`config.mk`:
```
export PLATFORM = ihp-sg13g2
export DESIGN_NAME = alloc_inst_check_stage
export DESIGN_NICKNAME = d
export VERILOG_FILES = /design/src/rtl/alloc_inst_check_stage.sv
export SDC_FILE = /design/constraint.sdc
export NUM_CORES = 1
export LEC_CHECK = 0
export BUFFER_PORTS_ARGS = -buffer_cell sg13g2_buf_2
export CAP_MARGIN = 40
export CORE_MARGIN = 20
export CORE_UTILIZATION = 43
export DETAILED_ROUTE_END_ITERATION = 10
export PLACE_DENSITY = 0.88
export SLEW_MARGIN = 0
export SYNTH_ARGS = -nofsm -noshare
export SYNTH_HDL_FRONTEND = slang
export SYNTH_SLANG_ARGS = --single-unit
export TNS_END_PERCENT = 100
```
`constraint.sdc`:
```
create_clock -name clk -period 2.15 [get_ports clk]
set_input_delay 0.1075 -clock clk [delete_from_list [all_inputs] [get_ports clk]]
set_output_delay 0.1075 -clock clk [all_outputs]
set_load 0.03 [all_outputs]
```
`src/rtl/alloc_inst_check_stage.sv`:
```
`default_nettype none
// ============================================================================
// Module   : alloc_inst_check_stage
// Brief    : Registered allocation-stage instruction checker with a budget for
//            in-flight speculative branches. Optional ALLOC_CHK_PERF_CNT_EN
//            adds stall and accept performance counters.
// Revision : 1.0 - initial release
// ============================================================================
module alloc_inst_check_stage #(
    parameter int LANES       = 4,
    parameter int INST_W      = 66,
    parameter int PC_W        = 16,
    parameter int SPEC_BR_MAX = 8
) (
    input  logic                    clk,
    input  logic                    rst,
    input  logic                    flush,
    input  logic                    in_valid,
    output logic                    in_ready,
    input  logic [LANES*INST_W-1:0] inst_in,
    input  logic [7:0]              brch_resolve_cnt,
    output logic                    out_valid,
    input  logic                    out_ready,
    output logic [LANES-1:0]        pr_need_to_rob,
    output logic [LANES*PC_W-1:0]   rcvr_pc_to_rob,
    output logic [LANES-1:0]        str_en_to_rob,
    output logic [2*LANES-1:0]      brch_mode_to_rob,
    output logic [LANES-1:0]        brch_pred_res_to_rob,
    output logic [LANES-1:0]        spec_brch_to_rob,
    output logic [LANES-1:0]        jr_to_rob,
    output logic [LANES-1:0]        no_exe_to_rob,
    output logic [LANES-1:0]        inst_val_to_rob,
    output logic [7:0]              spec_br_inflight
`ifdef ALLOC_CHK_PERF_CNT_EN
    ,
    output logic [31:0]             perf_stall_br,
    output logic [31:0]             perf_grp_acc
`endif
);

    localparam int GS_W  = $clog2(LANES + 1);
    localparam int SUM_W = 16;

    logic [PC_W-1:0]  w_pc     [LANES];
    logic [1:0]       w_mode   [LANES];
    logic [LANES-1:0] w_val;
    logic [LANES-1:0] w_bit16;
    logic [LANES-1:0] w_str;
    logic [LANES-1:0] w_spec;
    logic [LANES-1:0] w_jr;
    logic [LANES-1:0] w_no_exe;

    generate
        for (genvar i = 0; i < LANES; i++) begin : g_lane
            logic [INST_W-1:0] w_word;
            logic              w_unused_bits;
            assign w_word        = inst_in[i*INST_W +: INST_W];
            assign w_unused_bits = ^w_word;
            assign w_pc[i]       = w_word[PC_W-1:0];
            assign w_mode[i]     = w_word[31:30];
            assign w_val[i]      = w_word[65];
            assign w_bit16[i]    = w_word[16];
            assign w_str[i]      = w_word[25];
            // Modes 01 (cond) and 11 (jr) both rely on prediction.
            assign w_spec[i]     = w_word[65] & w_word[30];
            assign w_jr[i]       = w_word[65] & (w_word[31:30] == 2'b11);
            assign w_no_exe[i]   = w_word[65] & (w_word[31:30] == 2'b10);
        end
    endgenerate

    logic [GS_W-1:0]  w_grp_spec;
    logic [7:0]       w_resolved;
    logic [7:0]       w_avail;
    logic             w_budget_ok;
    logic             w_slot_free;
    logic             w_accept;
    logic             r_out_valid;
    logic [7:0]       r_inflight;

    always_comb begin
        w_grp_spec = '0;
        for (int i = 0; i < LANES; i++) begin
            w_grp_spec = w_grp_spec + GS_W'(w_spec[i]);
        end
    end

    assign w_resolved  = (brch_resolve_cnt > r_inflight) ? r_inflight : brch_resolve_cnt;
    assign w_avail     = r_inflight - w_resolved;
    assign w_budget_ok = (SUM_W'(w_avail) + SUM_W'(w_grp_spec)) <= SUM_W'(SPEC_BR_MAX);
    assign w_slot_free = !r_out_valid || out_ready;
    assign in_ready    = !flush && w_slot_free && w_budget_ok;
    assign w_accept    = in_valid && in_ready;

    always_ff @(posedge clk) begin
        if (rst) begin
            r_out_valid <= 1'b0;
            r_inflight  <= 8'd0;
        end else if (flush) begin
            r_out_valid <= 1'b0;
            r_inflight  <= 8'd0;
        end else begin
            if (w_accept) begin
                r_out_valid <= 1'b1;
            end else if (out_ready) begin
                r_out_valid <= 1'b0;
            end
            r_inflight <= w_avail + (w_accept ? 8'(w_grp_spec) : 8'd0);
        end
    end

    always_ff @(posedge clk) begin
        if (rst) begin
            pr_need_to_rob       <= '0;
            rcvr_pc_to_rob       <= '0;
            str_en_to_rob        <= '0;
            brch_mode_to_rob     <= '0;
            brch_pred_res_to_rob <= '0;
            spec_brch_to_rob     <= '0;
            jr_to_rob            <= '0;
            no_exe_to_rob        <= '0;
            inst_val_to_rob      <= '0;
        end else if (w_accept) begin
            pr_need_to_rob       <= w_bit16;
            str_en_to_rob        <= w_str;
            brch_pred_res_to_rob <= w_bit16;
            spec_brch_to_rob     <= w_spec;
            jr_to_rob            <= w_jr;
            no_exe_to_rob        <= w_no_exe;
            inst_val_to_rob      <= w_val;
            for (int i = 0; i < LANES; i++) begin
                rcvr_pc_to_rob[i*PC_W +: PC_W] <= w_pc[i];
                brch_mode_to_rob[2*i +: 2]     <= w_mode[i];
            end
        end
    end

    assign out_valid        = r_out_valid;
    assign spec_br_inflight = r_inflight;

`ifdef ALLOC_CHK_PERF_CNT_EN
    logic        w_stall;
    logic [31:0] r_perf_stall;
    logic [31:0] r_perf_acc;

    // Only budget-caused stalls count; a busy output slot is not a branch stall.
    assign w_stall = in_valid && !flush && w_slot_free && !w_budget_ok;

    always_ff @(posedge clk) begin
        if (rst) begin
            r_perf_stall <= 32'd0;
            r_perf_acc   <= 32'd0;
        end else begin
            if (w_stall) begin
                r_perf_stall <= r_perf_stall + 32'd1;
            end
            if (w_accept) begin
                r_perf_acc <= r_perf_acc + 32'd1;
            end
        end
    end

    assign perf_stall_br = r_perf_stall;
    assign perf_grp_acc  = r_perf_acc;
`endif

endmodule
`default_nettype wire
```
==> flow_metrics.py, run 1 <==
metrics = {
    "timing": {
        "setup_slack_ns": -0.256,
        "max_slew_margin_pct": 86.3,
        "setup_viol_count_final": 103,
        "tightest_slew_ns": 0.344,
        "slew_violations": 0,
        "tns_ns": -22.57,
        "period_share_pct": 112,
        "finalClockSkew_ns": 0.00409,
        "finalHoldViolCount": 0,
        "rsz0062_at_grt": "true",
        "holdWs_ns": 0.0304,
        "drv_fanout": 1,
        "fin_crit_ns": 2.41,
        "fmax_ghz": 0.416,
    },
    "worst_setup_path": {
        "rr_startpoint": "spec_br_inflight[0]",
        "crit_arrival_ns": 2.59,
        "worstSetupEndpointType": "flip-flop",
        "worstPathRequired_ns": 2.33,
        "r2r_setup_slack_ns": -0.26,
        "start_kind": "flip-flop",
        "cp_max_fo": 7,
        "r2r-end": "rcvr_pc_to_rob[19]",
        "rr_worst_depth": 14,
        "crit_type": "reg -> reg",
    },
    "floorplanning": {
        "core_sq_mm": 0.0257,
        "rows": 42,
        "die_w_microns": 202,
        "die_h_microns": 202,
        "taps": 0,
        "die-area_sq_mm": 0.0409,
        "io_pins": 387,
        "start_util_pct": 44.1,
    },
    "run_status": {
        "status": "finished with violations",
        "violations": "fanout limit, setup timing",
    },
    "placement": {
        "place.gp.congestion": 0.604,
        "dp.cells": 995,
        "place_ws_ns": -0.112,
        "portBuffers": 206,
        "dpl-instance-area_sq_mm": 0.0142,
        "dp.final_hpwl_microns": 20800,
    },
    "power_and_ir_drop": {
        "leakage_nw": 743,
        "vdd_ir_drop_max_v": 0.00805,
        "p_per_area_mw_per_mm2": 333,
        "finalPower_mw": 5.25,
    },
    "layout": {
        "nNetsFinal": 1348,
        "ff_latch_area_sq_mm": 0.00515,
        "area.growth.synth_to_final_pct": 39.3,
        "fill_cells": 1298,
        "drive_above_1_share_pct": 25.1,
        "num_antenna_cells": 0,
        "post-route-cell-area_sq_mm": 0.0158,
        "final_cell_count_no_fill": 1076,
        "multi_input_area_sq_mm": 0.00537,
        "fin_util_pct": 61.4,
    },
    "min_path": {
        "hp-class": "in -> reg",
        "hp-start": "out_ready",
        "whs_path_depth": 3,
        "min_delay_worst_endpoint": "out_valid",
    },
    "drt": {
        "route.detailed.drc": 0,
        "top_layer": "Metal4",
        "route.vias.total": 5661,
        "dr_wl_metal4_microns": 1080,
        "drt_iter0_markers": 317,
        "totalWireLength_microns": 27000,
        "firstDrtPassIters": 5,
        "routed-wl-metal3_microns": 12100,
        "viasPerCell": 5.26,
        "post_drt_wl_per_cell_microns": 25.1,
        "postRouteAntennaNets": 0,
        "wl_metal2_microns": 13800,
    },
    "synthesis": {
        "synth.distinct_cells": 35,
        "syn_area_sq_mm": 0.0113,
        "netlist_instances": 646,
        "synth.ff_latch_count": 105,
        "syn_area_per_cell_sq_um": 17.5,
        "synth_seq_area_share_pct": 45.4,
        "yosys_warnings": 1,
    },
    "global_route": {
        "antenna_found_initial": 0,
        "grt_max_degree": 17,
        "grt_pass1_wl_microns": 39600,
        "grt_usage_pct": 8.48,
        "first_global_vias": 5694,
        "overflow": 0,
    },
    "clock_tree": {
        "htreeDepth": 4,
        "clk_pin_slew_worst_paths_ns": 0.03,
        "cts_buffers": 17,
        "clk_latency_ns": 0.30,
        "cts_tree": "done",
        "clock-sinks": 105,
        "ctsLongestPathBuffers": 2,
        "cts_root_buf": "buf_8",
    },
    "job": {
        "maxCapViolations": 0,
    },
}
synthesized netlist by cell type:
cell | instances | area [sq um]
a21o_1 | 5 | 63.5
a21oi_1 | 19 | 172
a21oi_2 | 1 | 14.5
a221oi_1 | 11 | 160
a22oi_1 | 4 | 43.4
and2_1 | 8 | 72.6
and3_1 | 1 | 12.7
and4_1 | 3 | 43.5
buf_1 | 31 | 225
buf_16 | 5 | 227
buf_2 | 3 | 27.2
buf_4 | 3 | 43.5
buf_8 | 9 | 212
dfrbpq_1 | 105 | 5140
inv_1 | 15 | 81.6
mux2_1 | 99 | 1800
nand2_1 | 19 | 138
nand2_2 | 2 | 21.8
nand2b_1 | 13 | 118
nand2b_2 | 2 | 29.0
nand3_1 | 10 | 90.7
nand3b_1 | 1 | 12.7
nand4_1 | 10 | 109
nor2_1 | 28 | 203
nor2b_1 | 184 | 1670
nor3_1 | 13 | 118
nor3_2 | 1 | 16.3
nor4_1 | 5 | 54.4
o21ai_1 | 16 | 145
or2_1 | 4 | 36.3
or3_1 | 2 | 25.4
or4_1 | 1 | 14.5
tiehi | 1 | 7.26
xnor2_1 | 11 | 160
xor2_1 | 1 | 14.5
cell usage in the layout (no fill, tap or decap), drive strengths merged, types with 2 or more instances in the layout:
cell type / instances
a21o: 5
a21oi: 20
a221oi: 11
a22oi: 4
and2: 8
and4: 3
buf: 370
dfrbpq: 105
inv: 22
mux2: 99
nand2: 21
nand2b: 15
nand3: 10
nand4: 10
nor2: 28
nor2b: 184
nor3: 14
nor4: 5
o21ai: 16
or2: 4
or3: 2
tiehi: 105
xnor2: 11
layer usage:
| metal | up-vias | GRT usage, % |
|---|---|---|
| Metal4 | 0 | 0.161 |
| Metal1 | 3000 | - |
| Metal3 | 180 | 13.9 |
| Metal5 | - | 0 |
| Metal2 | 2481 | 20.5 |
what timing repair did:
action / 4_1_cts / 5_1_grt
hold buffers: 0 / 0
setup endpoints to repair: 94 / 103
setup buffers: 37 / 21
pin swaps: 8 / 11
resized for setup: 6 / 34
flip-flops by register name, indices dropped and copies added, names as in the netlist, 4 cells and up:
name,flops
brch_mode_to_rob,8
inst_val_to_rob,4
jr_to_rob,4
no_exe_to_rob,4
pr_need_to_rob,4
rcvr_pc_to_rob,64
spec_br_inflight,8
spec_brch_to_rob,4
str_en_to_rob,4
worst max-delay path by stage:
stage,startpoint,end,cells after the start
after floorplan,spec_br_inflight[1],rcvr_pc_to_rob[26],15
after global placement,spec_br_inflight[1],str_en_to_rob[1],12
after detailed placement,spec_br_inflight[1],rcvr_pc_to_rob[43],13
after CTS,spec_br_inflight[0],rcvr_pc_to_rob[13],13
after global routing,spec_br_inflight[0],spec_br_inflight[6],21
final,spec_br_inflight[0],rcvr_pc_to_rob[19],14
worst max-delay path: stages (launching register included):
cell and delay (ns):
dfrbpq_2 0.18, nand2b_2 0.14, a21o_1 0.16, a221oi_1 0.16
nand2b_2 0.15, nand3_1 0.12, a221oi_1 0.26, buf_1 0.13
o21ai_1 0.06, a221oi_1 0.23, and3_2 0.26, buf_8 0.12
buf_16 0.09, buf_1 0.07, mux2_1 0.16
logic make-up (layout without fill, tap and decap cells):
family,Yosys count,in the layout,synth area share [%]
AND/OR/NAND/NOR,307,307,24.6
flip-flops,105,105,45.4
multiplexers,99,99,15.9
buffers and inverters,66,392,7.21
AO/OA/AOI/OAI,56,56,5.29
XOR/XNOR,12,12,1.54
other,1,105,0.0641
report_power, final:
part           total (mW)  internal [mW]  switching [mW]
clock                1.70           1.12           0.580
sequential           2.79           2.76          0.0289
combinational       0.759          0.396           0.363
total                5.25           4.28           0.972
final cells by class:
| class | count | area share, % |
|---|---|---|
| flip-flops and latches | 105 | 32.6 |
| tie cells | 105 | 4.83 |
| multi-input cells | 474 | 34.0 |
| repair buffers | 353 | 23.0 |
| clock buffers | 17 | 4.75 |
| clock inverters | 7 | 0.242 |
| inverters | 15 | 0.518 |
(Power assumes the default switching activity.)
==> run 2, diff against run 1 <==
--- a/config.mk
+++ b/config.mk
@@ -7,9 +7,11 @@
 export LEC_CHECK = 0
 export BUFFER_PORTS_ARGS = -buffer_cell sg13g2_buf_2
 export CAP_MARGIN = 40
+export CORE_ASPECT_RATIO = 1.75
 export CORE_MARGIN = 20
 export CORE_UTILIZATION = 43
 export DETAILED_ROUTE_END_ITERATION = 10
+export HOLD_SLACK_MARGIN = 0.08
 export PLACE_DENSITY = 0.88
 export SLEW_MARGIN = 0
 export SYNTH_ARGS = -nofsm -noshare
==> run 2 against run 1 <==
The flow still finishes with violations (fanout limit, setup timing); die area up 1.2%; power up 1.5%; maximum frequency rose by 3.6%; sequential share of layout area fell by 2.1 points; utilization is 3.7 points higher; non-clock buffer count rose by 60; sequential cell count unchanged; final cell count grew 5.6%; routed wire length is 11% higher; clock skew barely moved; critical path type unchanged.
==> flow_metrics.py, run 2 (synthesized netlist as in run 1, its figures left out) <==
metrics = {
    "run_status": {
        "status": "finished with violations",
        "violations": "fanout limit, setup timing",
    },
    "floorplanning": {
        "rows": 56,
        "io_pins": 387,
        "die-area_sq_mm": 0.0414,
        "core_sq_mm": 0.0259,
        "taps": 0,
        "die_w_microns": 163,
        "die_h_microns": 255,
        "start_util_pct": 43.7,
    },
    "layout": {
        "nNetsFinal": 1408,
        "top_register": "rcvr_pc_to_rob",
        "final_cell_count_no_fill": 1136,
        "area.growth.synth_to_final_pct": 49.1,
        "mostFrequentLayoutCell": "buf_2",
        "fill_cells": 1182,
        "fin_util_pct": 65.2,
        "largest_register_ff_count": 64,
        "layout_common_cells": "220 x buf_2, 183 x nor2b_1, 105 x tiehi",
        "drive_above_1_share_pct": 24.5,
        "num_antenna_cells": 0,
    },
    "timing": {
        "holdWs_ns": 0.0887,
        "setup_slack_ns": -0.172,
        "fin_crit_ns": 2.32,
        "drv_fanout": 1,
        "finalHoldViolCount": 0,
        "period_share_pct": 108,
        "max_slew_margin_pct": 86.5,
        "rsz0062_at_grt": "true",
        "setup_viol_count_final": 100,
        "tns_ns": -13.02,
        "tightest_slew_ns": 0.339,
        "fmax_ghz": 0.431,
        "finalClockSkew_ns": 0.00424,
        "slew_violations": 0,
    },
    "drt": {
        "firstDrtPassIters": 5,
        "post_drt_wl_per_cell_microns": 26.5,
        "viasPerCell": 5.43,
        "wl_metal2_microns": 15900,
        "totalWireLength_microns": 30000,
        "postRouteAntennaNets": 0,
        "dr_wl_metal4_microns": 1770,
        "drt_iter0_markers": 310,
        "route.detailed.drc": 0,
        "routed-wl-metal3_microns": 12400,
        "route.vias.total": 6167,
    },
    "clock_tree": {
        "clock-sinks": 105,
        "clk_pin_slew_worst_paths_ns": 0.03,
        "htreeDepth": 4,
        "cts_buffers": 17,
        "cts_tree": "done",
        "ctsLongestPathBuffers": 2,
        "clk_latency_ns": 0.29,
        "cts_root_buf": "buf_8",
    },
    "power_and_ir_drop": {
        "p_per_area_mw_per_mm2": 316,
        "vdd_ir_drop_max_v": 0.0140,
        "leakage_nw": 723,
        "finalPower_mw": 5.33,
    },
    "placement": {
        "dp.cells": 998,
        "portBuffers": 206,
        "dp.final_hpwl_microns": 21200,
        "place.gp.congestion": 0.580,
    },
    "worst_setup_path": {
        "cp_max_fo": 8,
        "crit_arrival_ns": 2.49,
        "worstSetupEndpointType": "flip-flop",
        "worstPathRequired_ns": 2.32,
        "start_kind": "flip-flop",
        "crit_type": "reg -> reg",
    },
    "global_route": {
        "overflow": 0,
        "first_global_vias": 6053,
        "grt_max_degree": 17,
        "grt_usage_pct": 9.27,
        "antenna_found_initial": 0,
        "grt_pass1_wl_microns": 43300,
    },
    "job": {
        "maxCapViolations": 0,
    },
    "min_path": {
        "hp-class": "in -> reg",
    },
}
## run 2: cell types whose count changed in the layout (fill, tap and decap cells not counted), moves of 2 or more
cell	before	now
buf_8	9	13
nor3_1	13	10
dlygate4sd3_1	0	79
buf_16	30	26
buf_1	113	92
buf_2	217	220
dfrbpq_2	2	4
dfrbpq_1	103	101
nor3_2	1	4
## run 2: area by class of cell
type                    instances  area, sq um  area share [%]
repair buffers                413         4690            27.8
clock buffers                  17          749            4.44
clock inverters                 7         38.1           0.226
tie cells                     105          762            4.51
inverters                      15         81.6           0.484
flip-flops and latches        105         5150            30.5
multi-input cells             474         5410            32.0
## run 2: metal layers
metal,part of all wire [%],global-route usage [%]
Metal2,53,24.5
Metal3,41,13.7
Metal4,5.9,0.0870
Metal5,0.020,0
## run 2: worst max-delay path, stage by stage (launching register included)
cell      delay [ns]
dfrbpq_2        0.22
nor2b_1         0.12
o21ai_1         0.14
nand4_1         0.10
buf_1           0.09
buf_1           0.07
a21o_1          0.13
nand3_1         0.10
a221oi_1        0.23
nor4_2          0.08
a221oi_1        0.24
and3_1          0.20
buf_8           0.11
buf_2           0.10
buf_8           0.09
mux2_1          0.17
## run 2: timing repair
item	4_1_cts	5_1_grt
endpoints found under the hold margin	79	0
cloned	0	0
resized for setup	11	26
setup buffers	15	20
endpoints found under the setup margin	95	102
pin swaps	13	15
hold buffers	79	0
## run 2: path summary, 6_finish.rpt
check	from	cells past startpoint	slack (ns)	end
hold reg to reg	out_valid	2	0.32	out_valid
setup reg to reg	spec_br_inflight[4]	15	-0.17	rcvr_pc_to_rob[21]
setup / recovery	spec_br_inflight[4]	15	-0.17	rcvr_pc_to_rob[21]
hold / removal	inst_in[206]	3	0.09	rcvr_pc_to_rob[56]
## run 2: per-stage QoR
step	setup slack [ns]	instance area, sq um
floorplan	0.0134	12100
global placement	-0.0506	14200
detailed placement	-0.136	14200
CTS	-0.0688	16500
global route	-0.296	16900
finish	-0.172	16900
## run 2: report_power, final
group | switching [mW] | total [mW] | internal (mW)
Combinational | 0.386 | 0.840 | 0.454
Sequential | 0.0318 | 2.79 | 2.76
Clock | 0.573 | 1.70 | 1.12
Total | 0.990 | 5.33 | 4.34
==> run 3, diff against run 2 <==
--- a/config.mk
+++ b/config.mk
@@ -5,14 +5,14 @@
 export SDC_FILE = /design/constraint.sdc
 export NUM_CORES = 1
 export LEC_CHECK = 0
-export BUFFER_PORTS_ARGS = -buffer_cell sg13g2_buf_2
 export CAP_MARGIN = 40
 export CORE_ASPECT_RATIO = 1.75
 export CORE_MARGIN = 20
-export CORE_UTILIZATION = 43
+export CORE_UTILIZATION = 53
 export DETAILED_ROUTE_END_ITERATION = 10
+export DONT_BUFFER_PORTS = 1
 export HOLD_SLACK_MARGIN = 0.08
-export PLACE_DENSITY = 0.88
+export PLACE_DENSITY = 0.79
 export SLEW_MARGIN = 0
 export SYNTH_ARGS = -nofsm -noshare
 export SYNTH_HDL_FRONTEND = slang
==> constraint.sdc (replaced) <==
create_clock -name clk -period 2.2 [get_ports clk]
set_input_delay 0.11 -clock clk [delete_from_list [all_inputs] [get_ports clk]]
set_output_delay 0.11 -clock clk [all_outputs]
set_load 0.03 [all_outputs]
==> run 3 against run 2 <==
The run still ends with fanout limit, setup timing unresolved; setup slack improved by 0.14 ns; non-clock buffer count shrank 208; clock power about the same; clock skew about the same; maximum frequency grew 4.1%; sequential cell count unchanged; critical path type unchanged; largest cell class unchanged; largest power group unchanged.
==> flow_metrics.py, run 3 (synthesized netlist as in run 1, its figures left out) <==
metrics = {
    "clock_tree": {
        "cts_root_buf": "buf_8",
        "ctsLongestPathBuffers": 2,
        "clock-sinks": 105,
        "cts_buffers": 17,
        "htreeDepth": 4,
        "cts_tree": "done",
        "clk_latency_ns": 0.30,
        "clk_pin_slew_worst_paths_ns": 0.03,
    },
    "layout": {
        "num_antenna_cells": 0,
        "nNetsFinal": 1200,
        "post-route-cell-area_sq_mm": 0.0152,
        "multi_input_area_sq_mm": 0.00539,
        "drive_above_1_share_pct": 7.44,
        "layout_common_cells": "183 x nor2b_1, 106 x dlygate4sd3_1, 105 x tiehi",
        "top_register": "rcvr_pc_to_rob",
        "mostFrequentLayoutCell": "nor2b_1",
        "area.growth.synth_to_final_pct": 34.2,
        "fill_cells": 803,
        "largest_register_ff_count": 64,
        "final_cell_count_no_fill": 928,
        "fin_util_pct": 73.2,
        "ff_latch_area_sq_mm": 0.00515,
    },
    "run_status": {
        "violations": "fanout limit, setup timing",
        "status": "finished with violations",
    },
    "timing": {
        "fmax_ghz": 0.448,
        "holdWs_ns": 0.0343,
        "setup_slack_ns": -0.0301,
        "fin_crit_ns": 2.23,
        "tightest_slew_ns": 0.294,
        "tns_ns": -0.899,
        "max_slew_margin_pct": 88.3,
        "period_share_pct": 101,
        "finalClockSkew_ns": 0.00415,
        "finalHoldViolCount": 0,
        "setup_viol_count_final": 75,
        "slew_violations": 0,
        "rsz0062_at_grt": "true",
        "drv_fanout": 1,
    },
    "worst_setup_path": {
        "rr_startpoint": "spec_br_inflight[0]",
        "worstPathRequired_ns": 2.38,
        "crit_type": "reg -> reg",
        "rr_worst_depth": 16,
        "crit_arrival_ns": 2.41,
        "r2r_setup_slack_ns": -0.03,
        "worstSetupEndpointType": "flip-flop",
        "start_kind": "flip-flop",
        "cp_max_fo": 8,
        "crit_end": "rcvr_pc_to_rob[43]",
        "critPathLaunch": "spec_br_inflight[0]",
        "r2r-end": "rcvr_pc_to_rob[43]",
    },
    "floorplanning": {
        "core_sq_mm": 0.0208,
        "die_h_microns": 233,
        "start_util_pct": 54.5,
        "rows": 50,
        "io_pins": 387,
        "die_w_microns": 150,
        "taps": 0,
        "die-area_sq_mm": 0.0351,
    },
    "global_route": {
        "antenna_found_initial": 0,
        "grt_usage_pct": 10.8,
        "grt_max_degree": 124,
        "grt_pass1_wl_microns": 41600,
        "first_global_vias": 5331,
        "overflow": 0,
    },
    "power_and_ir_drop": {
        "total_switching_power_uw": 947,
        "internal_power_mw": 4.17,
        "seqPwrFrac_pct": 55.4,
        "vdd_ir_drop_max_v": 0.00890,
        "p_per_area_mw_per_mm2": 336,
        "clkPwrFrac_pct": 32.8,
        "comb_power_share_pct": 11.7,
        "swShare_pct": 18.5,
        "leakage_nw": 496,
        "finalPower_mw": 5.11,
    },
    "drt": {
        "firstDrtPassIters": 4,
        "postRouteAntennaNets": 0,
        "drt_iter0_markers": 488,
        "viasPerCell": 6.13,
        "routed-wl-metal3_microns": 13000,
        "route.detailed.drc": 0,
        "wl_metal2_microns": 15500,
        "route.vias.total": 5690,
        "totalWireLength_microns": 30200,
        "dr_wl_metal4_microns": 1630,
        "top_layer": "Metal4",
        "post_drt_wl_per_cell_microns": 32.5,
    },
    "placement": {
        "dp.final_hpwl_microns": 18400,
        "portBuffers": 0,
        "dp.cells": 752,
        "place_ws_ns": -0.0650,
        "place.gp.congestion": 0.610,
        "dpl-instance-area_sq_mm": 0.0119,
    },
    "min_path": {
        "whs_path_depth": 2,
        "hp-class": "in -> reg",
    },
    "job": {
        "maxCapViolations": 0,
    },
}
## run 3: cell types whose count changed in the layout (fill, tap and decap cells not counted), moves of 3 or more
cell	delta
buf_1	-28
buf_2	-210
buf_4	+5
dlygate4sd3_1	+27
nor3_1	+3
nor3_2	-3
## run 3: worst min path at each step
stage / slack, ns / endpoint / start
after detailed placement: 0.26 / spec_br_inflight[4] / brch_resolve_cnt[4]
after floorplan: 0.24 / out_valid / in_valid
after CTS: 0.08 / spec_br_inflight[5] / brch_resolve_cnt[5]
after global placement: 0.26 / spec_br_inflight[3] / in_valid
after global routing: 0.09 / spec_br_inflight[5] / brch_resolve_cnt[5]
final: 0.03 / rcvr_pc_to_rob[8] / rst
## run 3: final cells by class
class	instances	share of cell area, %
tie cells	105	5.01
clock inverters	7	0.251
inverters	15	0.537
clock buffers	17	4.93
flip-flops and latches	105	33.9
repair buffers	205	19.9
multi-input cells	474	35.5
## run 3: per-layer routing
metal,vias up,GRT usage (%)
Metal1,2706,-
Metal2,2680,27.7
Metal3,304,16.3
Metal4,0,0.321
Metal5,-,0
## run 3: power by group through the flow
stage | registers, mW | clock network [mW] | logic (mW)
3_3_place_gp | 2.85 | 0 | 0.357
2_1_floorplan | 2.82 | 0 | 0.364
6_report | 2.83 | 1.68 | 0.600
5_1_grt | 2.84 | 1.77 | 0.634
3_5_place_dp | 2.86 | 0 | 0.369
4_1_cts | 2.83 | 1.69 | 0.504
## run 3: worst max-delay path: stages (launching register included)
cell and delay (ns):
dfrbpq_2 0.19, nor2b_2 0.12, o21ai_1 0.09, nand4_1 0.07, buf_4 0.11, buf_1 0.09, a21o_1 0.14, buf_1 0.11
a21oi_1 0.10, nor3_1 0.17, nor4_1 0.09, a221oi_1 0.18, and3_2 0.23, buf_8 0.10, buf_16 0.08, buf_8 0.08
mux2_1 0.16
## run 3: timing repair
| action | CTS | global route |
|---|---|---|
| hold endpoints to repair | 103 | 0 |
| pin swaps | 8 | 22 |
| hold buffers | 106 | 0 |
| setup endpoints to repair | 82 | 96 |
| cloned | 0 | 0 |
| resized for setup | 5 | 42 |
| setup buffers | 10 | 24 |
